The PDK used here is ASAP7 with modified .lib files: the timing, capacitance and power values were changed, while the .lef, .gds and wire RC files are unchanged. All results below are for the modified .lib, and differ from what the original PDK gives.

## src/rtl/multiram_bank_arbiter.sv

```systemverilog
// Round-robin arbiter sharing one single-port synchronous RAM bank between
// three read and three write requesters, with a 2-cycle tagged read return.
module multiram_bank_arbiter #(
  parameter int unsigned na = 16,
  parameter int unsigned nd = 16
) (
  input  logic              clk,
  input  logic              reset,
  input  logic [3*na-1:0]   r_addr,
  input  logic [2:0]        r_avalid,
  output logic [2:0]        r_aready,
  output logic [3*nd-1:0]   r_data,
  output logic [2:0]        r_dvalid,
  input  logic [3*na-1:0]   w_addr,
  input  logic [3*nd-1:0]   w_data,
  input  logic [2:0]        w_valid,
  output logic [2:0]        w_ready,
  output logic              ram_en,
  output logic              ram_we,
  output logic [na-1:0]     ram_addr,
  output logic [nd-1:0]     ram_wdata,
  input  logic [nd-1:0]     ram_rdata
);

  localparam int unsigned NREQ = 6;
  localparam int unsigned PW   = 3;
  localparam int unsigned TW   = 2;

  logic [NREQ-1:0] w_req;
  logic            w_gnt_vld;
  logic [PW-1:0]   w_gnt_idx;
  logic [PW-1:0]   w_cand;
  logic [TW-1:0]   w_port;
  logic            w_is_wr;

  logic [PW-1:0]   r_ptr;
  logic            r_p1_valid;
  logic [TW-1:0]   r_p1_tag;

  // Interleave requests into arbitration order r0, w0, r1, w1, r2, w2
  always_comb begin
    w_req = '0;
    for (int unsigned k = 0; k < 3; k++) begin
      w_req[2*k]   = r_avalid[k];
      w_req[2*k+1] = w_valid[k];
    end
  end

  // First active request at or after the pointer wins; nothing wins in reset
  always_comb begin
    w_gnt_vld = 1'b0;
    w_gnt_idx = '0;
    w_cand    = '0;
    for (int unsigned i = 0; i < NREQ; i++) begin
      w_cand = PW'((32'(r_ptr) + i) % NREQ);
      if (!w_gnt_vld && w_req[w_cand]) begin
        w_gnt_vld = 1'b1;
        w_gnt_idx = w_cand;
      end
    end
    if (reset) begin
      w_gnt_vld = 1'b0;
    end
  end

  assign w_port  = w_gnt_idx[2:1];
  assign w_is_wr = w_gnt_idx[0];

  // Decode the grant into ready strobes and the RAM command
  always_comb begin
    r_aready  = '0;
    w_ready   = '0;
    ram_en    = 1'b0;
    ram_we    = 1'b0;
    ram_addr  = '0;
    ram_wdata = '0;
    if (w_gnt_vld) begin
      ram_en = 1'b1;
      if (w_is_wr) begin
        w_ready[w_port] = 1'b1;
        ram_we          = 1'b1;
        ram_addr        = w_addr[w_port*na +: na];
        ram_wdata       = w_data[w_port*nd +: nd];
      end else begin
        r_aready[w_port] = 1'b1;
        ram_addr         = r_addr[w_port*na +: na];
      end
    end
  end

  // Pointer advance and read return pipeline (tag -> data capture -> dvalid)
  always_ff @(posedge clk) begin
    if (reset) begin
      r_ptr      <= '0;
      r_p1_valid <= 1'b0;
      r_p1_tag   <= '0;
      r_dvalid   <= '0;
      r_data     <= '0;
    end else begin
      if (w_gnt_vld) begin
        r_ptr <= (w_gnt_idx == PW'(NREQ - 1)) ? '0 : w_gnt_idx + PW'(1);
      end
      r_p1_valid <= w_gnt_vld && !w_is_wr;
      r_p1_tag   <= w_port;
      r_dvalid   <= '0;
      if (r_p1_valid) begin
        r_dvalid[r_p1_tag]          <= 1'b1;
        r_data[r_p1_tag*nd +: nd]   <= ram_rdata;
      end
    end
  end

endmodule

```

## config.mk

```make
export PLATFORM = asap7
export DESIGN_NAME = multiram_bank_arbiter
export DESIGN_NICKNAME = d
export VERILOG_FILES = /design/src/rtl/multiram_bank_arbiter.sv
export SDC_FILE = /design/constraint.sdc
export NUM_CORES = 1
export LEC_CHECK = 0
export BC_NLDM_LIB_FILES = /design/modified/asap7sc7p5t_AO_RVT_FF_nldm_211120.lib /design/modified/asap7sc7p5t_INVBUF_RVT_FF_nldm_220122.lib /design/modified/asap7sc7p5t_OA_RVT_FF_nldm_211120.lib /design/modified/asap7sc7p5t_SIMPLE_RVT_FF_nldm_211120.lib /design/modified/asap7sc7p5t_SEQ_RVT_FF_nldm_220123.lib
export BUFFER_PORTS_ARGS = -buffer_cell BUFx2_ASAP7_75t_R
export CORE_MARGIN = 2
export CORE_UTILIZATION = 43
export CORNER = BC
export DETAILED_ROUTE_END_ITERATION = 8
export HOLD_SLACK_MARGIN = 6.0
export PLACE_DENSITY = 0.8
export SETUP_SLACK_MARGIN = 5.0
export SLEW_MARGIN = 20
export SYNTH_ARGS = -nofsm -noshare
export SYNTH_HDL_FRONTEND = slang
export SYNTH_SLANG_ARGS = --single-unit
```

## constraint.sdc

```tcl
# times in ps, capacitances in fF
create_clock -name clk -period 710 [get_ports clk]
set_input_delay 106.5 -clock clk [delete_from_list [all_inputs] [get_ports clk]]
set_output_delay 106.5 -clock clk [all_outputs]
set_load 5 [all_outputs]
```

## asap7_excerpts/config.mk

```make
# Some lines of asap7/config.mk
# The design's config.mk overrides what is set with ?=.
export DONT_USE_CELLS          = *x1p*_ASAP7* *xp*_ASAP7*
export DONT_USE_CELLS          += SDF* ICG*
export IO_PLACER_H             ?= M4
export IO_PLACER_V             ?= M5
export MIN_ROUTING_LAYER       ?= M2
export MIN_CLK_ROUTING_LAYER   ?= M4
export MAX_ROUTING_LAYER       ?= M7
```

## asap7_excerpts/tech.lef

```lef
# Some lines of asap7/lef/asap7_tech_1x_201209.lef
LAYER M2
  TYPE ROUTING ;
  DIRECTION HORIZONTAL ;
  WIDTH 0.018 ;
  PITCH 0.045 0.036 ;
END M2
LAYER M3
  TYPE ROUTING ;
  DIRECTION VERTICAL ;
  PITCH 0.036 ;
  WIDTH 0.018 ;
END M3
LAYER M4
  TYPE ROUTING ;
  DIRECTION HORIZONTAL ;
  PITCH 0.048 ;
  WIDTH 0.024 ;
END M4
LAYER M5
  TYPE ROUTING ;
  DIRECTION VERTICAL ;
  PITCH 0.048 ;
  WIDTH 0.024 ;
END M5
LAYER M6
  TYPE ROUTING ;
  DIRECTION HORIZONTAL ;
  PITCH 0.064 ;
  WIDTH 0.032 ;
END M6
LAYER M7
  TYPE ROUTING ;
  DIRECTION VERTICAL ;
  PITCH 0.064 ;
  WIDTH 0.032 ;
  TYPE ROUTING ;
  DIRECTION VERTICAL ;
END M7
# Some lines of asap7/lef/asap7sc7p5t_28_R_1x_220121a.lef
SITE asap7sc7p5t
  CLASS CORE ;
  SIZE 0.054 BY 0.270 ;
END asap7sc7p5t
```

## asap7_excerpts/setRC.tcl

```tcl
# Some lines of asap7/setRC.tcl
# kohm/um and fF/um, for estimates until the routed wires are extracted.
set_layer_rc -layer M2 -resistance 4.62311E-02 -capacitance 1.84542E-01
set_layer_rc -layer M3 -resistance 3.63251E-02 -capacitance 1.53955E-01
set_layer_rc -layer M4 -resistance 2.03083E-02 -capacitance 1.89434E-01
set_layer_rc -layer M5 -resistance 1.93005E-02 -capacitance 1.71593E-01
set_layer_rc -layer M6 -resistance 1.18619E-02 -capacitance 1.76146E-01
set_layer_rc -layer M7 -resistance 1.25311E-02 -capacitance 1.47030E-01
set_wire_rc -signal -resistance 3.23151E-02 -capacitance 1.73323E-01
set_wire_rc -clock -resistance 5.13971E-02 -capacitance 1.44549E-01
```

## asap7_excerpts/modified/cells.lib

```liberty
/* Modified .lib (not the original ASAP7 values) */
/* An excerpt, not the whole library; the values are the modified ones that the flow read. It holds,
   for a selection of cell families, the type with the most total area after synthesis (run 1). Some
   cells of the worst setup path after layout (run 1) are included. Some of that path's arcs have
   their delay table, with only the index points near the path's slews and loads. Of an arc's
   conditions, only those that set its delay on the path are kept. The other tables are samples, cut
   to their first index points. All files have the units and conditions of the first. Everything
   else is left out. */
/* /design/modified/asap7sc7p5t_AO_RVT_FF_nldm_211120.lib (modified) */
library (asap7sc7p5t_AO_RVT_FF_nldm_211120) {
  delay_model : table_lookup;
  capacitive_load_unit (1,ff);
  leakage_power_unit : "1pW";
  time_unit : "1ps";
  voltage_unit : "1V";
  nom_voltage : 0.77;
  lu_table_template (delay_template_7x7_x1) {
    variable_1 : input_net_transition;
    variable_2 : total_output_net_capacitance;
  }
  cell (AO221x1_ASAP7_75t_R) {
    area : 0.1458;
    leakage_power () {
      value : 92.3846;
    }
    pin (Y) {
      direction : output;
      function : "(A1 * A2) + (B1 * B2) + (C)";
      max_capacitance : 46.08;
      timing () {
        related_pin : "A2";
        timing_sense : positive_unate;
        timing_type : combinational;
        when : "(A1 * B1 * !B2 * !C)";
        cell_fall (delay_template_7x7_x1) {
          index_1 ("20, 40");
          index_2 ("1.44, 2.88, 5.76");
          values ( \
            "49.5909, 57.5478, 71.3912", \
            "54.9352, 63.0558, 76.9782" \
          );
        }
      }
    }
    pin (A1) {
      direction : input;
      capacitance : 0.776109;
    }
    pin (A2) {
      direction : input;
      capacitance : 0.725514;
    }
    pin (B1) {
      direction : input;
      capacitance : 0.844244;
    }
    pin (B2) {
      direction : input;
      capacitance : 0.795627;
    }
    pin (C) {
      direction : input;
      capacitance : 0.79093;
    }
  }
}
/* /design/modified/asap7sc7p5t_INVBUF_RVT_FF_nldm_220122.lib (modified) */
library (asap7sc7p5t_INVBUF_RVT_FF_nldm_211120) {
  lu_table_template (delay_template_7x7_x1) {
    variable_1 : input_net_transition;
    variable_2 : total_output_net_capacitance;
  }
  cell (BUFx2_ASAP7_75t_R) {
    area : 0.0729;
    leakage_power () {
      value : 122.64;
    }
    pin (Y) {
      direction : output;
      function : "A";
      max_capacitance : 92.16;
    }
    pin (A) {
      direction : input;
      capacitance : 0.773236;
    }
  }
  cell (BUFx3_ASAP7_75t_R) {
    area : 0.08748;
    pin (Y) {
      direction : output;
      function : "A";
      max_capacitance : 92.16;
      timing () {
        related_pin : "A";
        timing_sense : positive_unate;
        timing_type : combinational;
        cell_fall (delay_template_7x7_x1) {
          index_1 ("20, 40, 80");
          index_2 ("1.44, 2.88, 5.76, 11.52");
          values ( \
            "25.9852, 28.4612, 32.6418, 40.0529", \
            "33.0436, 35.718, 40.084, 47.641", \
            "42.9934, 45.8897, 50.5043, 58.2385" \
          );
        }
      }
    }
    pin (A) {
      direction : input;
      capacitance : 0.929307;
    }
  }
  cell (INVx1_ASAP7_75t_R) {
    area : 0.04374;
    leakage_power () {
      value : 41.7487;
    }
    pin (Y) {
      direction : output;
      function : "!A";
      max_capacitance : 46.08;
      timing () {
        related_pin : "A";
        timing_sense : negative_unate;
        timing_type : combinational;
        cell_rise (delay_template_7x7_x1) {
          index_1 ("5, 10, 20");
          index_2 ("0.72, 1.44");
          values ( \
            "5.50842, 7.60293", \
            "7.07598, 9.38648", \
            "9.29438, 12.3634" \
          );
        }
      }
    }
    pin (A) {
      direction : input;
      capacitance : 0.670042;
    }
  }
}
/* /design/modified/asap7sc7p5t_OA_RVT_FF_nldm_211120.lib (modified) */
library (asap7sc7p5t_OA_RVT_FF_nldm_211120) {
  lu_table_template (delay_template_7x7_x1) {
    variable_1 : input_net_transition;
    variable_2 : total_output_net_capacitance;
  }
  power_lut_template (power_template_7x7_x1) {
    variable_1 : input_transition_time;
    variable_2 : total_output_net_capacitance;
  }
  cell (OA211x2_ASAP7_75t_R) {
    area : 0.11664;
    leakage_power () {
      value : 162.608;
    }
    pin (Y) {
      direction : output;
      function : "(A1 * B * C) + (A2 * B * C)";
      max_capacitance : 92.16;
      internal_power () {
        related_pin : "C";
        when : "(!A1 * A2 * B)";
        rise_power (power_template_7x7_x1) {
          index_1 ("5, 10");
          index_2 ("1.44, 2.88");
          values ( \
            "0.331363, 0.340026", \
            "0.32829, 0.33666" \
          );
        }
      }
    }
    pin (A1) {
      direction : input;
      capacitance : 0.681869;
    }
    pin (A2) {
      direction : input;
      capacitance : 0.718728;
    }
    pin (B) {
      direction : input;
      capacitance : 0.550641;
    }
    pin (C) {
      direction : input;
      capacitance : 0.563549;
    }
  }
  cell (OA21x2_ASAP7_75t_R) {
    area : 0.10206;
    pin (Y) {
      direction : output;
      function : "(A1 * B) + (A2 * B)";
      max_capacitance : 92.16;
      timing () {
        related_pin : "A1";
        timing_sense : positive_unate;
        timing_type : combinational;
        cell_fall (delay_template_7x7_x1) {
          index_1 ("10, 20, 40");
          index_2 ("1.44, 2.88");
          values ( \
            "36.8334, 41.8936", \
            "41.3196, 46.3641", \
            "48.411, 53.6194" \
          );
        }
      }
    }
    pin (A1) {
      direction : input;
      capacitance : 0.77913;
    }
    pin (A2) {
      direction : input;
      capacitance : 0.817097;
    }
    pin (B) {
      direction : input;
      capacitance : 0.801764;
    }
  }
}
/* /design/modified/asap7sc7p5t_SIMPLE_RVT_FF_nldm_211120.lib (modified) */
library (asap7sc7p5t_SIMPLE_RVT_FF_nldm_250407) {
  lu_table_template (delay_template_7x7) {
    variable_1 : input_net_transition;
    variable_2 : total_output_net_capacitance;
  }
  power_lut_template (power_template_7x7) {
    variable_1 : input_transition_time;
    variable_2 : total_output_net_capacitance;
  }
  cell (AND2x2_ASAP7_75t_R) {
    area : 0.08748;
    cell_leakage_power : 90.4756;
    leakage_power () {
      value : 90.4756;
    }
    pin (Y) {
      direction : output;
      function : "(A * B)";
      max_capacitance : 92.16;
      timing () {
        related_pin : "A";
        timing_sense : positive_unate;
        timing_type : combinational;
        cell_rise (delay_template_7x7) {
          index_1 ("5, 10, 20");
          index_2 ("1.44, 2.88, 5.76");
          values ( \
            "21.5499, 25.2399, 31.6051", \
            "22.9883, 26.6748, 33.0316", \
            "25.5554, 29.2614, 35.6371" \
          );
        }
      }
      internal_power () {
        related_pin : "B";
        rise_power (power_template_7x7) {
          index_1 ("5, 10, 20");
          index_2 ("1.44, 2.88");
          values ( \
            "0.721843, 0.745947", \
            "0.710927, 0.731997", \
            "0.697191, 0.710224" \
          );
        }
      }
    }
    pin (A) {
      direction : input;
      capacitance : 0.588148;
    }
    pin (B) {
      direction : input;
      capacitance : 0.600091;
    }
  }
  cell (NAND2x1_ASAP7_75t_R) {
    area : 0.08748;
    cell_leakage_power : 116.836;
    leakage_power () {
      value : 116.836;
    }
    pin (Y) {
      direction : output;
      function : "(!A) + (!B)";
      max_capacitance : 46.08;
      timing () {
        related_pin : "A";
        timing_sense : negative_unate;
        timing_type : combinational;
        cell_fall (delay_template_7x7) {
          index_1 ("20, 40, 80");
          index_2 ("0.72, 1.44, 2.88");
          values ( \
            "8.5471, 10.6985, 14.5004", \
            "10.0175, 12.7583, 17.3402", \
            "11.1474, 14.8583, 20.9279" \
          );
        }
      }
    }
    pin (A) {
      direction : input;
      capacitance : 1.11135;
    }
    pin (B) {
      direction : input;
      capacitance : 1.11297;
    }
  }
  cell (NOR2x1_ASAP7_75t_R) {
    area : 0.08748;
    cell_leakage_power : 41.2856;
    leakage_power () {
      value : 41.2856;
    }
    pin (Y) {
      direction : output;
      function : "(!A * !B)";
      max_capacitance : 46.08;
      timing () {
        related_pin : "A";
        timing_sense : negative_unate;
        timing_type : combinational;
        cell_rise (delay_template_7x7) {
          index_1 ("5, 10");
          index_2 ("0.72, 1.44");
          values ( \
            "13.8661, 17.7267", \
            "16.3568, 20.3406" \
          );
        }
      }
    }
    pin (A) {
      direction : input;
      capacitance : 1.1657;
    }
    pin (B) {
      direction : input;
      capacitance : 1.18148;
    }
  }
  cell (OR2x2_ASAP7_75t_R) {
    area : 0.08748;
    pin (Y) {
      direction : output;
      function : "(A) + (B)";
      max_capacitance : 92.16;
      timing () {
        related_pin : "A";
        timing_sense : positive_unate;
        timing_type : combinational;
        cell_fall (delay_template_7x7) {
          index_1 ("20, 40");
          index_2 ("1.44, 2.88");
          values ( \
            "31.0636, 34.8705", \
            "36.3954, 40.3291" \
          );
        }
      }
    }
    pin (A) {
      direction : input;
      capacitance : 0.798025;
    }
    pin (B) {
      direction : input;
      capacitance : 0.795138;
    }
  }
  cell (OR3x1_ASAP7_75t_R) {
    area : 0.08748;
    cell_leakage_power : 86.64;
    leakage_power () {
      value : 86.64;
    }
    pin (Y) {
      direction : output;
      function : "(A) + (B) + (C)";
      max_capacitance : 46.08;
    }
    pin (A) {
      direction : input;
      capacitance : 0.908636;
    }
    pin (B) {
      direction : input;
      capacitance : 0.85233;
    }
    pin (C) {
      direction : input;
      capacitance : 0.898313;
    }
  }
  cell (XOR2x2_ASAP7_75t_R) {
    area : 0.16038;
    cell_leakage_power : 246.043;
    leakage_power () {
      value : 246.043;
    }
    pin (Y) {
      direction : output;
      function : "(A * !B) + (!A * B)";
      max_capacitance : 92.16;
      timing () {
        related_pin : "A";
        timing_sense : non_unate;
        timing_type : combinational;
        cell_rise (delay_template_7x7) {
          index_1 ("5, 10, 20");
          index_2 ("1.44, 2.88");
          values ( \
            "39.4311, 43.8441", \
            "41.9358, 46.3559", \
            "46.2919, 50.7157" \
          );
        }
      }
    }
    pin (A) {
      direction : input;
      capacitance : 1.2647;
    }
    pin (B) {
      direction : input;
      capacitance : 1.37381;
    }
  }
}
/* /design/modified/asap7sc7p5t_SEQ_RVT_FF_nldm_220123.lib (modified) */
library (asap7sc7p5t_SEQ_RVT_FF_nldm_220123) {
  lu_table_template (delay_template_7x7) {
    variable_1 : input_net_transition;
    variable_2 : total_output_net_capacitance;
  }
  power_lut_template (passive_power_template_7x1) {
    variable_1 : input_transition_time;
  }
  cell (DFFHQNx1_ASAP7_75t_R) {
    area : 0.2916;
    leakage_power () {
      value : 212.484;
    }
    pin (QN) {
      direction : output;
      function : "IQN";
      max_capacitance : 46.08;
    }
    pin (CLK) {
      direction : input;
      capacitance : 0.720374;
      internal_power () {
        when : "(!D * !QN)";
        fall_power (passive_power_template_7x1) {
          index_1 ("5, 10");
          values ( \
            "0.642345, 0.63716" \
          );
        }
      }
    }
    pin (D) {
      direction : input;
      capacitance : 0.857463;
    }
    ff (IQN,IQNN) {
      clocked_on : "CLK";
      next_state : "!D";
    }
  }
  cell (DFFHQNx2_ASAP7_75t_R) {
    area : 0.30618;
    pin (QN) {
      direction : output;
      function : "IQN";
      max_capacitance : 92.16;
      timing () {
        related_pin : "CLK";
        timing_sense : non_unate;
        timing_type : rising_edge;
        cell_rise (delay_template_7x7) {
          index_1 ("20, 40, 80");
          index_2 ("5.76, 11.52");
          values ( \
            "105.431, 124.941", \
            "112.842, 132.353", \
            "122.375, 141.884" \
          );
        }
      }
    }
    pin (CLK) {
      direction : input;
      capacitance : 0.720303;
    }
    pin (D) {
      direction : input;
      capacitance : 0.857743;
    }
    ff (IQN,IQNN) {
      clocked_on : "CLK";
      next_state : "!D";
    }
  }
}
```

The following results are with the modified .lib, not the original.
**After elaboration in Yosys (flattened, before gate mapping)**

Cells that the tools add are included.

- Output and inout port bits: 91
- Logic and storage cells: 92
- Bits in registers: 57

- Shift operators: 5
- Bitwise logic cells: 1
- Eq/ne operators: 1
- Reductions and logical operators: 15
- $lt $le $gt $ge: 10
- Divide/modulo/power cells: 6
- Multiplexer cells: 42
- Add/subtract/negate cells: 7

Operator list:

| kind | number |
|---|---|
| 32-bit by 3-bit modulo with 32-bit output (second input constant) | 5 |
| 48-bit by 7-bit variable part select with 16-bit output | 3 |
| 16-bit 2-to-1 mux | 4 |
| 48-bit bitwise mux | 1 |
| 16-bit by 34-bit variable shift with 48-bit output (first input constant) | 1 |
| 16-bit by 34-bit variable part select with 48-bit output | 1 |
| 6-bit negation with 34-bit output | 1 |
| 3-bit 2-to-1 mux | 11 |
| 3-bit by 3-bit modulo with 32-bit output (second input constant) | 1 |
| 3-bit by 4-bit < comparator with 1-bit output (second input constant) | 6 |
| 1-bit binary-select mux with 3-bit select | 6 |
| 1-bit 2-to-1 mux | 18 |
| 3-bit by 2-bit adder with 4-bit output (second input constant) | 2 |
| 3-bit by 3-bit adder with 4-bit output (second input constant) | 2 |
| 1-bit logical AND | 8 |
| 1-bit logical NOT | 6 |
| 2-bit by 3-bit < comparator with 1-bit output (second input constant) | 2 |
| 3-bit by 1-bit adder with 4-bit output (second input constant) | 1 |
| 1-bit demux with 2-bit select | 2 |
| 2-bit by 1-bit greater-or-equal comparator with 1-bit output (second input constant) | 2 |
| 3-bit by 1-bit adder with 3-bit output (second input constant) | 1 |
| 3-bit equality test (second input constant) | 1 |
| 2-bit OR reduction | 1 |
| 1-bit NOT | 1 |

**Longest topological paths before layout**

Gate-level depths: netlist (run 1).

- Depth in word-level cells: 25
- Gate-level depth with buffers: 13
- Depth with buffers taken out: 10

**Worst setup path before layout (run 1)**

Ideal clock, no wire load.

- Kind: flip-flop to output port
- Start: reg r_ptr[0]
- End: out ram_addr[13]
- Stages on the path, launching flop included: 12
- Arrival time: 635.4 ps
- Required time: 603.5 ps
- Setup slack: -31.9 ps
- Path through: DFFHQNx1 -> BUFx4f -> BUFx6f -> OA21x2 -> AOI211x1 -> AOI21x1 -> AO31x2 -> AO211x2 -> AOI211x1 -> BUFx2 -> AO221x1 -> AO22x1

- Cells in the longest elaborated chain, start to end: 22
- Elaborated cells between the ends (all ways): 50
- Classes of those cells: add/sub (5); div (6); shift (2); mux (27); reduce/logical (10)

RTL lines:

| item | line | RTL |
|---|---|---|
| start: declaration | 36 | `logic [PW-1:0] r_ptr;` |
| start signal: assignment | 101 | `r_ptr <= (w_gnt_idx == PW'(NREQ - 1)) ? '0 : w_gnt_idx + PW'(1);` |
| parallel branches: the longest is 21 deep, another holds 32-bit by 3-bit modulo with 32-bit output | n/a |  |
| 16-bit 2-to-1 mux * | 77 | `if (w_gnt_vld) begin` |
| end: declaration | 20 | `output logic [na-1:0] ram_addr,` |

Every way passes the cells marked *. The select of a mux whose other input is x is not followed.

**Final worst setup path (run 1)**

- Start: reg r_ptr[0]
- End: out ram_addr[1]

The elaborated chain is that of the path after synthesis.

**Use of the excerpt's cells after synthesis (run 1)**

Cells by type:

| cell | number | area (um2) |
|---|---|---|
| DFFHQNx1 | 57 | 16.621 |
| OA211x2 | 54 | 6.299 |
| AND2x2 | 69 | 6.036 |
| NAND2x1 | 62 | 5.424 |
| AO221x1 | 32 | 4.666 |
| INVx1 | 64 | 2.799 |
| OA21x2 | 27 | 2.756 |
| BUFx2 | 34 | 2.479 |
| NOR2x1 | 10 | 0.875 |
| OR3x1 | 10 | 0.875 |
| BUFx3 | 5 | 0.437 |
| OR2x2 | 4 | 0.350 |
| XOR2x2 | 1 | 0.160 |
| other types (18) | 80 | 10.119 |
| all cells | 509 | 59.895 |

**Slew, load and delay along the final worst setup path (run 1)**

With extracted wires. A load is pins plus wire; the timer also models wire resistance, so a delay can differ from the table's value at that load.

- Kind: flip-flop to output port
- Clock arrival at the launching flip-flop: 79.0 ps

Arc by arc:

| cell | pins | transitions | input wire delay (ps) | input transition (ps) | load (fF) | cell delay (ps) | output arrival (ps) |
|---|---|---|---|---|---|---|---|
| DFFHQNx2 | CLK to QN | rise to rise | 0.0 | 29.7 | 7.67 | 115.2 | 194.2 |
| BUFx3 | A to Y | rise to rise | 0.9 | 70.0 | 5.93 | 42.6 | 237.7 |
| NAND2x1 | A to Y | rise to fall | 0.6 | 25.6 | 1.59 | 11.7 | 250.0 |
| OA211x2 | C to Y | fall to fall | 0.1 | 15.1 | 1.97 | 64.0 | 314.1 |
| BUFx3 | A to Y | fall to fall | 0.2 | 25.6 | 2.48 | 29.6 | 343.9 |
| OA21x2 | A1 to Y | fall to fall | 0.4 | 12.7 | 1.99 | 39.9 | 384.1 |
| OR2x2 | A to Y | fall to fall | 0.2 | 20.4 | 1.53 | 31.4 | 415.7 |
| AO32x1 | A3 to Y | fall to fall | 0.1 | 13.2 | 1.10 | 46.9 | 462.7 |
| OR3x1 | C to Y | fall to fall | 0.1 | 19.8 | 2.73 | 44.3 | 507.1 |
| AO21x2 | B to Y | fall to fall | 0.2 | 29.1 | 7.75 | 60.4 | 567.7 |
| BUFx3 | A to Y | fall to fall | 0.5 | 45.8 | 9.06 | 45.4 | 613.6 |
| AO221x1 | A2 to Y | fall to fall | 1.3 | 31.3 | 1.60 | 53.4 | 668.3 |
| AO22x2 | A2 to Y | fall to fall | 0.3 | 25.3 | 0.99 | 41.5 | 710.2 |
| BUFx2 | A to Y | fall to fall | 0.1 | 13.5 | 5.32 | 32.8 | 743.1 |

- Arrival time: 743.7 ps
- Required time: 603.5 ps
- Setup slack: -140.2 ps

The following results are with the modified .lib, not the original.
==> impl_results.md, run 1 <==
* Outcome: finished, violations left
* Violated checks: negative setup slack
* FFs w/ async S/R, synth at 0%
* Non-filler instance count after layout at 911
* Chip width at 15.8 µm
* Sequential element share of the synthesized area at 27.8%
* Ratio of final minimum period to clock period at 120%
* FP Rows at 43
* Gr usage total at 10.5%
* Clock Sinks at 57
* Reg-to-reg critical path endpoint: r_ptr[1]
* Flops & latches, synth at 57
* Routed wire length at 2300 µm
* Final worst path period need at 850 ps
* Number of optimization iterations in the first detailed-route pass at 5
* CTS tree: done
* Achievable frequency at 1.18 GHz
* Die Span Y at 15.8 µm
* Via density per instance at 7.05
* Maximum fanout count along the critical path at 10
* Crit end category: output port
* Beginning of the worst hold path: reset
* Number of global-route vias before repair at 6109
* Die footprint at 250 µm²
* Mapped Nets at 677
* Hold Slack at between 50 and 60 ps
* Utilization after layout at 66.0%
* Proportion of layout cells with a drive suffix above 1 at 65.9%
* Hold Path Cell Cnt at 2
* Maximum level of the CTS H-tree at 3
* Path category of the worst min-delay check: in2reg
* Via Count at around 6400
* Most common cell after layout, fill and taps aside: BUFx2_ASAP7_75t_R
* Post-route worst setup slack at -140 ps
* Category of the worst setup path launch point: flip-flop
* WL/cell at 2.52 µm
* # setup viols final at 39
* Final weighted congestion in routability-driven placement at 0.608
* Leading cell types in the layout, fill and taps excluded: BUFx2_ASAP7_75t_R, BUFx3_ASAP7_75t_R, INVx1_ASAP7_75t_R, AND2x2_ASAP7_75t_R, NAND2x1_ASAP7_75t_R
* Crit Path Class: reg2out
* Count of placed standard cells including taps at 875
* Number of top-level pins at 259
* Arrival time at the worst endpoint at approximately 740 ps
* Slew @ Worst Pin at between 100 and 150 ps
* Worst-case register-to-register setup slack at 46 ps
* Diode insertion count for antenna repair at 0
* Source of the worst register-to-register timing path: r_ptr[0]
* Maximum number of pins on one net before global-route repair at 52
* Hold Violations, Final at 0
* Count of yosys warnings during synthesis at 1
* Number of cells produced by synthesis at approximately 510
* Mean post-synth cell area at 0.118 µm²
* Port buffer count at between 200 and 300
* Max-cap viol count at 0
* Most used flip-flop cell after synthesis: DFFHQNx1_ASAP7_75t_R
* Post-detailed-placement half-perimeter wirelength at 1830 µm
* Number of remaining DRC errors at 0
* Maximum root-to-sink buffer count at 2
* Gr ovfl total at 0
* Worst clock skew at 6.35 ps
* Number of buffers inserted during clock tree synthesis at 9
* FILL cells at 708
* Headroom to the max-slew limit at 57.4%
* Wire length of the first global-routing pass at about 3300 µm
* Std-Cell Core Area at approximately 140 µm²
* Clock latency at the later pin of the worst-skew pair at 79 ps
* Root buffer cell: BUFx4_ASAP7_75t_R
* Total count of max-transition violations in the final report at 0
* Starting density of the core at 44.0%
* Clock transition at path regs at 30 ps
* Data required time at the worst endpoint at 604 ps
* Final ANT Viol Nets at 0
* Hold-critical path endpoint: r_dvalid[2]
* Initial drt markers at 174
* Critical Path Start: r_ptr[0]
* RSZ-0062 raised after global routing: true
* Distinct cell type count after synthesis at 31
* Cell area after synthesis at about 60 µm²
* P&R area growth vs syn at 49.9%
* Count of nets after finishing at between 900 and 1000
* Cells on worst reg2reg path at 13
-- Yosys cell counts, types with 2 or more instances --
master | n | area share, %
OA21x2_ASAP7_75t_R | 27 | 4.6
AOI211x1_ASAP7_75t_R | 5 | 1.5
NAND2x1_ASAP7_75t_R | 62 | 9.1
BUFx2_ASAP7_75t_R | 34 | 4.1
OAI21x1_ASAP7_75t_R | 3 | 0.58
AO221x1_ASAP7_75t_R | 32 | 7.8
NOR2x1_ASAP7_75t_R | 10 | 1.5
AOI21x1_ASAP7_75t_R | 3 | 0.58
AND2x2_ASAP7_75t_R | 69 | 10
BUFx3_ASAP7_75t_R | 5 | 0.73
OR2x2_ASAP7_75t_R | 4 | 0.58
AND3x1_ASAP7_75t_R | 6 | 0.88
AND4x1_ASAP7_75t_R | 2 | 0.34
OR4x1_ASAP7_75t_R | 3 | 0.51
AO211x2_ASAP7_75t_R | 2 | 0.78
AO22x1_ASAP7_75t_R | 33 | 7.2
AO21x1_ASAP7_75t_R | 13 | 1.9
OA211x2_ASAP7_75t_R | 54 | 11
OR3x1_ASAP7_75t_R | 10 | 1.5
INVx1_ASAP7_75t_R | 64 | 4.7
DFFHQNx1_ASAP7_75t_R | 57 | 28
AO31x2_ASAP7_75t_R | 2 | 0.78
-- final cells by class --
cell class	instances	area [µm²]	share of cell area (%)
repair buffers	342	27.9	31.0
clock inverters	2	0.146	0.162
clock buffers	13	1.71	1.90
inverters	65	2.86	3.18
multi-input cells	346	38.1	42.4
well taps	86	2.51	2.79
flip-flops and latches	57	16.6	18.5
-- state kept, by name (all words and copies together), names as in the netlist --
name        count
r_p1_valid      1
r_ptr           3
r_data         48
r_dvalid        3
r_p1_tag        2
-- what timing repair did --
| item | 4_1_cts | 5_1_grt |
|---|---|---|
| gates cloned | 12 | 0 |
| setup buffers | 7 | 2 |
| hold buffers | 0 | 0 |
| resized for setup | 52 | 5 |
| pin swaps | 3 | 1 |
| setup endpoints to repair | 39 | 40 |
-- cells by family after synthesis --
logic type	Yosys count	synth area share (%)
buf+inv	106	10.1
flops	57	27.8
simple gates	167	24.6
compound gates	178	37.3
xor+xnor	1	0.268
-- layer usage --
| layer | up-vias | GRT usage (%) | routed length [µm] |
|---|---|---|---|
| M1 | 2420 | - | - |
| M2 | 3186 | 19.7 | 688 |
| M3 | 591 | 19.6 | 972 |
| M4 | 217 | 6.16 | 345 |
| M5 | 2 | 6.38 | 285 |
| M6 | 2 | 0 | 0 |
| M7 | - | 0 | 4 |
-- worst max-delay path by stage --
stage / to / depth (start not counted) / slack (ps)
floorplan: ram_addr[0] / 12 / -14
CTS: ram_addr[10] / 13 / -136
global placement: ram_wdata[8] / 13 / -44
detailed placement: ram_wdata[8] / 14 / -51
global route: ram_addr[7] / 13 / -164
finish: ram_addr[1] / 13 / -140
-- worst max-delay path, cell delays in order (launching register included) --
cell and delay, ps:
DFFHQNx2_ASAP7_75t_R 115, BUFx3_ASAP7_75t_R 43, NAND2x1_ASAP7_75t_R 12, OA211x2_ASAP7_75t_R 64, BUFx3_ASAP7_75t_R 30, OA21x2_ASAP7_75t_R 40, OR2x2_ASAP7_75t_R 31, AO32x1_ASAP7_75t_R 47
OR3x1_ASAP7_75t_R 44, AO21x2_ASAP7_75t_R 60, BUFx3_ASAP7_75t_R 45, AO221x1_ASAP7_75t_R 53, AO22x2_ASAP7_75t_R 42, BUFx2_ASAP7_75t_R 33
-- metrics by stage --
stage	setup WS, ps	setup TNS [ps]	instance area (µm²)
after global placement	-43.9	-1280	84.6
final	-140	-4990	89.8
after CTS	-136	-4801	89.4
after global routing	-164	-5835	89.8
after detailed placement	-51.3	-1550	84.6
after floorplan	-14.4	-201	60.5
Power of run 1 is left out: the tool's default activity adds up to more than one toggle a clock period on the data nets, which glitch-free logic cannot reach.
==> run 2, diff against run 1 <==
- CAP_MARGIN: default -> 20
- CORE_MARGIN: 2 -> default
The following results are with the modified .lib, not the original.
==> impl_results.md, run 2 (synthesis results as in run 1) <==
* Top flop regs: r_data x48, r_dvalid x3, r_ptr x3
* Path category of the worst min-delay check: in2reg
* Clock transition at path regs at 27 ps (-3 ps)
* Reg-to-reg critical path endpoint: r_ptr[1]
* Gr ovfl total at 0 (unchanged)
* Maximum level of the CTS H-tree at 3 (unchanged)
* Critical Path Slowest Stage Cell: DFFHQNx2_ASAP7_75t_R
* Biggest register: r_data
* FILL cells at 722 (+2.0%)
* CTS tree: done
* Delay of the slowest cell on the worst path at 111 ps (-4 ps)
* # setup viols final at 39 (unchanged)
* Max-cap viol count at 0 (unchanged)
* Die footprint at 190 µm² (-24%)
* Headroom to the max-slew limit at 46.4% (-11 points)
* Max reg flops at 48 (unchanged)
* Slew @ Worst Pin at 171 ps (+35.0 ps)
* Data required time at the worst endpoint at 604 ps (about the same)
* P&R area growth vs syn at 46.7%
* Achievable frequency at 1.18 GHz (+0.41%)
* Via Count at 6366 (-0.81%)
* Critical Path Sink: ram_wdata[13]
* Crit Path Class: reg2out
* Maximum number of pins on one net before global-route repair at 54 (+3.8%)
* Outcome: finished, violations left
* Post-detailed-placement half-perimeter wirelength at 1540 µm (-16%)
* Std-Cell Core Area at 137 µm² (+0.46%)
* Area taken by multi-input logic gates at 37.8 µm² (-0.61%)
* WL/cell at 2.21 µm (-12%)
* Wire length of the first global-routing pass at 3020 µm (-9.5%)
* Total count of max-transition violations in the final report at 0 (unchanged)
* Number of remaining DRC errors at 0 (unchanged)
* Cells on worst reg2reg path at 14 (+1)
* Critical Path Start: r_ptr[0]
* Sequential cell area at 16.6 µm² (unchanged)
* Leading cell types in the layout, fill and taps excluded: BUFx2_ASAP7_75t_R, AND2x2_ASAP7_75t_R, INVx1_ASAP7_75t_R, BUFx3_ASAP7_75t_R, NAND2x1_ASAP7_75t_R
* Post-route setup TNS at -4885 ps (+104 ps)
* Hold Violations, Final at 0 (unchanged)
* Category of the worst setup path launch point: flip-flop
* Clock latency at the later pin of the worst-skew pair at 78 ps (about the same)
* Source of the worst register-to-register timing path: r_ptr[0]
* Hold Path Cell Cnt at 2 (unchanged)
* Ratio of final minimum period to clock period at 119% (-0.49 points)
* Final ANT Viol Nets at 0 (unchanged)
* Most common cell after layout, fill and taps aside: BUFx2_ASAP7_75t_R
* Number of global-route vias before repair at 5930 (-2.9%)
* Count of nets after finishing at 974 (-1.5%)
* Initial drt markers at 173 (-0.57%)
* Worst-case register-to-register setup slack at 34 ps (-12 ps)
* Hold Slack at 59.3 ps (+3.22 ps)
* Final worst path period need at 847 ps (-3.44 ps)
* Via density per instance at 7.10 (+0.85%)
* Port buffer count at 258 (unchanged)
* RSZ-0062 raised after global routing: true
* Starting density of the core at 43.8% (-0.20 points)
* Arrival time at the worst endpoint at 740 ps (-3 ps)
* Diode insertion count for antenna repair at 0 (unchanged)
* Number of top-level pins at 259 (unchanged)
* Crit end category: output port
* Root buffer cell: BUFx4_ASAP7_75t_R
* Number of buffers inserted during clock tree synthesis at 9 (unchanged)
* Maximum fanout count along the critical path at 33 (+23)
* Number of optimization iterations in the first detailed-route pass at 4 (-1)
* Worst clock skew at 3.92 ps (-2.43 ps)
* Proportion of layout cells with a drive suffix above 1 at 65.1% (-0.88 points)
* Routed wire length at 1980 µm (-14%)
* Clock Sinks at 57 (unchanged)
* Post-route worst setup slack at -137 ps (+3.44 ps)
* Violated checks: negative setup slack
* Die Span Y at 13.8 µm (-13%)
* Final weighted congestion in routability-driven placement at 0.631 (+3.9%)
* Chip width at 13.8 µm (-13%)
* Maximum root-to-sink buffer count at 2 (unchanged)
* Critical path cell sequence: BUFx4f, NAND2x1, OA211x2, AO33x2, AO21x1, AND2x2, OR3x1, AO21x2, BUFx6f, AO22x1, OA21x2, BUFx2
* FP Rows at 43 (unchanged)
* Gr usage total at 12.2% (+1.7 points)
## run 2: how the worst min path moves through the flow
stage	slack, ps	startpoint	endpoint
2_1_floorplan	102	reset	r_dvalid[0]
3_3_place_gp	113	r_data[14]	r_data[14]
3_5_place_dp	113	r_data[2]	r_data[2]
4_1_cts	59	reset	r_dvalid[1]
5_1_grt	59	reset	r_dvalid[0]
6_report	59	reset	r_dvalid[1]
## run 2: area by class of cell
type / instances / share of cell area, %
Clock buffer: 11 / 1.31
Sequential cell: 57 / 18.9
Timing Repair Buffer: 327 / 30.3
Multi-Input combinational cell: 346 / 43.1
Inverter: 65 / 3.25
Clock inverter: 4 / 0.332
Tap cell: 86 / 2.85
## run 2: repair_timing
action,in CTS,in global routing
resized for setup,42,5
gates cloned,9,0
pin swaps,15,14
setup endpoints to repair,39,40
hold buffers,0,0
setup buffers,1,2
## run 2: worst max-delay path: cells and delay by family, from the launching register on
| kind | cells | cell delay (ps) |
|---|---|---|
| flip-flops | 1 | 111 |
| buffers and inverters | 3 | 120 |
| AND/OR/NAND/NOR | 3 | 87 |
| AO/OA/AOI/OAI | 6 | 332 |
## run 2: per-stage QoR
| stage | cell area (µm²) | cells | util, % | setup WS, ps |
|---|---|---|---|---|
| finish | 87.9 | 896 | 64.3 | -137 |
| global route | 87.9 | 896 | 64.3 | -152 |
| global placement | 84.0 | 867 | 61.5 | -39.9 |
| floorplan | 60.5 | 509 | - | -14.4 |
| detailed placement | 84.0 | 867 | 61.5 | -52.7 |
| CTS | 87.3 | 892 | 63.8 | -132 |
## run 2: layer usage
layer  wire, µm  vias to the layer above  GRT usage, %
M3          823                      604          21.6
M1            -                     2390             -
M6            0                        2             0
M4          321                      185          5.69
M2          669                     3183          27.1
M7            0                        -             0
M5          166                        2          5.68
Power of run 2 is left out for the same reason.
==> run 3, diff against run 2 <==
- RECOVER_POWER: default -> 100
- SETUP_SLACK_MARGIN: 5.0 -> 30.0
The following results are with the modified .lib, not the original.
==> impl_results.md, run 3 (synthesis results as in run 1) <==
* Outcome: finished, violations left
* Violated checks: negative setup slack
* P&R area growth vs syn at 48.1%
* Final weighted congestion in routability-driven placement at 0.605 (-4.2%)
* Clock latency at the later pin of the worst-skew pair at 76 ps (-2 ps)
* Initial drt markers at 199 (+15%)
* Hold buffer count at CTS at 0 (unchanged)
* Critical Path Start: r_ptr[0]
* Count of nets after finishing at 977 (+0.31%)
* Post-route worst setup slack at -126 ps (+11.2 ps)
* Max-cap viol count at 0 (unchanged)
* Critical Path Sink: ram_addr[10]
* Clock Sinks at 57 (unchanged)
* Reg-to-reg critical path endpoint: r_ptr[2]
* Critical Path Stages at 14 (+2)
* Maximum root-to-sink buffer count at 2 (unchanged)
* Critical Path Slowest Stage Cell: DFFHQNx2_ASAP7_75t_R
* Root buffer cell: BUFx4_ASAP7_75t_R
* Delay of the slowest cell on the worst path at 111 ps (about the same)
* Number of optimization iterations in the first detailed-route pass at 4 (unchanged)
* Via Count at 6283 (-1.3%)
* Headroom to the max-slew limit at 41.9% (-4.5 points)
* Proportion of layout cells with a drive suffix above 1 at 65.4% (+0.29 points)
* Achievable frequency at 1.20 GHz (+1.3%)
* Ratio of final minimum period to clock period at 118% (-1.6 points)
* RSZ-0062 raised after global routing: true
* Crit-path leading delay family: compound AO/OA/AOI/OAI gates
* Number of buffers inserted during clock tree synthesis at 9 (unchanged)
* Biggest register: r_data
* Arrival time at the worst endpoint at 729 ps (-11 ps)
* WL/cell at 2.17 µm (-1.9%)
* Max reg flops at 48 (unchanged)
* Post-route setup TNS at -4405 ps (+481 ps)
* Port buffer count at 258 (unchanged)
* Most common cell after layout, fill and taps aside: BUFx2_ASAP7_75t_R
* Chip width at 13.8 µm (unchanged)
* Number of buffers and inverters on the critical path at 5 (+2)
* Maximum number of pins on one net before global-route repair at 54 (unchanged)
* Data required time at the worst endpoint at 604 ps (about the same)
* Worst-case register-to-register setup slack at 57 ps (+23 ps)
* Pre-CTS setup slack at -45.3 ps (+7.47 ps)
* Source of the worst register-to-register timing path: r_ptr[0]
* Final ANT Viol Nets at 0 (unchanged)
* Utilization after layout at 64.9% (+0.63 points)
* Die Span Y at 13.8 µm (unchanged)
* Total count of max-transition violations in the final report at 0 (unchanged)
* Post-detailed-placement half-perimeter wirelength at 1510 µm (-1.7%)
* Critical path cell sequence: BUFx6f, AND2x4, AO21x1, OA33x2, OAI21x1, BUFx3, AND4x1, OR3x1, AOI211x1, BUFx5, BUFx6f, AO221x1, AO22x2, BUFx3
* Std-Cell Core Area at 137 µm² (unchanged)
* Slew @ Worst Pin at 186 ps (+14.5 ps)
* Diode insertion count for antenna repair at 0 (unchanged)
* Starting density of the core at 43.8% (unchanged)
* Leading cell types in the layout, fill and taps excluded: BUFx2_ASAP7_75t_R, BUFx3_ASAP7_75t_R, INVx1_ASAP7_75t_R, AND2x2_ASAP7_75t_R, NAND2x1_ASAP7_75t_R
* Maximum level of the CTS H-tree at 3 (unchanged)
* Top flop regs: r_data x48, r_dvalid x3, r_ptr x3
* Gr ovfl total at 0 (unchanged)
* Number of top-level pins at 259 (unchanged)
* Gr usage total at 11.9% (-0.29 points)
* CTS tree: done
* # setup viols final at 39 (unchanged)
* Path category of the worst min-delay check: in2reg
* Die footprint at 190 µm² (unchanged)
* Routed wire length at 1950 µm (-1.8%)
* Clock transition at path regs at 24 ps (-2 ps)
* Crit end category: output port
* Crit Path Class: reg2out
* Final worst path period need at 836 ps (-11.2 ps)
* Cells on worst reg2reg path at 15 (+1)
* Wire length of the first global-routing pass at 2930 µm (-2.9%)
* Category of the worst setup path launch point: flip-flop
* Via density per instance at 7.00 (-1.4%)
* Number of global-route vias before repair at 5942 (+0.20%)
* Number of remaining DRC errors at 0 (unchanged)
* Worst clock skew at 4.34 ps (+0.418 ps)
* Maximum fanout count along the critical path at 8 (-76%)
* Hold Violations, Final at 0 (unchanged)
* FP Rows at 43 (unchanged)
==> run 3: worst reg2reg max path: stages, from the launching register on <==
cell	delay, ps
DFFHQNx2_ASAP7_75t_R	111
BUFx6f_ASAP7_75t_R	42
NAND2x1_ASAP7_75t_R	23
OA21x2_ASAP7_75t_R	48
AOI211x1_ASAP7_75t_R	48
AOI21x1_ASAP7_75t_R	51
BUFx3_ASAP7_75t_R	37
BUFx3_ASAP7_75t_R	25
OA31x2_ASAP7_75t_R	43
OA21x2_ASAP7_75t_R	41
AOI211x1_ASAP7_75t_R	20
BUFx3_ASAP7_75t_R	42
BUFx6f_ASAP7_75t_R	34
AND2x4_ASAP7_75t_R	29
BUFx3_ASAP7_75t_R	22
OR3x1_ASAP7_75t_R	32
==> run 3: worst min-delay path by stage <==
stage	from	to	slack (ps)	cells after the start
floorplan	reset	r_dvalid[0]	102	1
global placement	r_data[10]	r_data[10]	113	2
detailed placement	r_data[4]	r_data[4]	113	2
CTS	reset	r_dvalid[1]	59	2
global route	reset	r_dvalid[1]	57	2
finish	reset	r_dvalid[1]	58	2
==> run 3: area by class of cell <==
type,instances,area [µm²]
well taps,86,2.51
fillers,723,47.9
repair buffers,330,27.3
flip-flops and latches,57,16.6
inverters,65,2.89
clock buffers,10,1.04
multi-input cells,346,38.2
clock inverters,3,0.160
==> run 3: routing by layer <==
| metal | GRT usage [%] | up-vias | wire length, µm |
|---|---|---|---|
| M7 | 0 | - | 0 |
| M4 | 6.27 | 190 | 330 |
| M3 | 20.7 | 626 | 791 |
| M5 | 5.92 | 2 | 175 |
| M1 | - | 2394 | - |
| M2 | 26.0 | 3071 | 647 |
| M6 | 0 | 0 | 0 |
==> run 3: repair_timing <==
action,CTS,global route
gates cloned,9,2
pin swaps,21,4
gates resized for setup,64,9
setup buffers,5,3
setup endpoints to repair,40,42
==> run 3: metrics by stage <==
stage	cells	hold slack (ps)	cell area, µm²
3_5_place_dp	863	113	83.8
6_report	897	58.4	88.7
4_1_cts	890	58.5	87.9
2_1_floorplan	509	102	60.6
5_1_grt	897	57.4	88.7
3_3_place_gp	863	113	83.8
Power of run 3 is left out for the same reason.
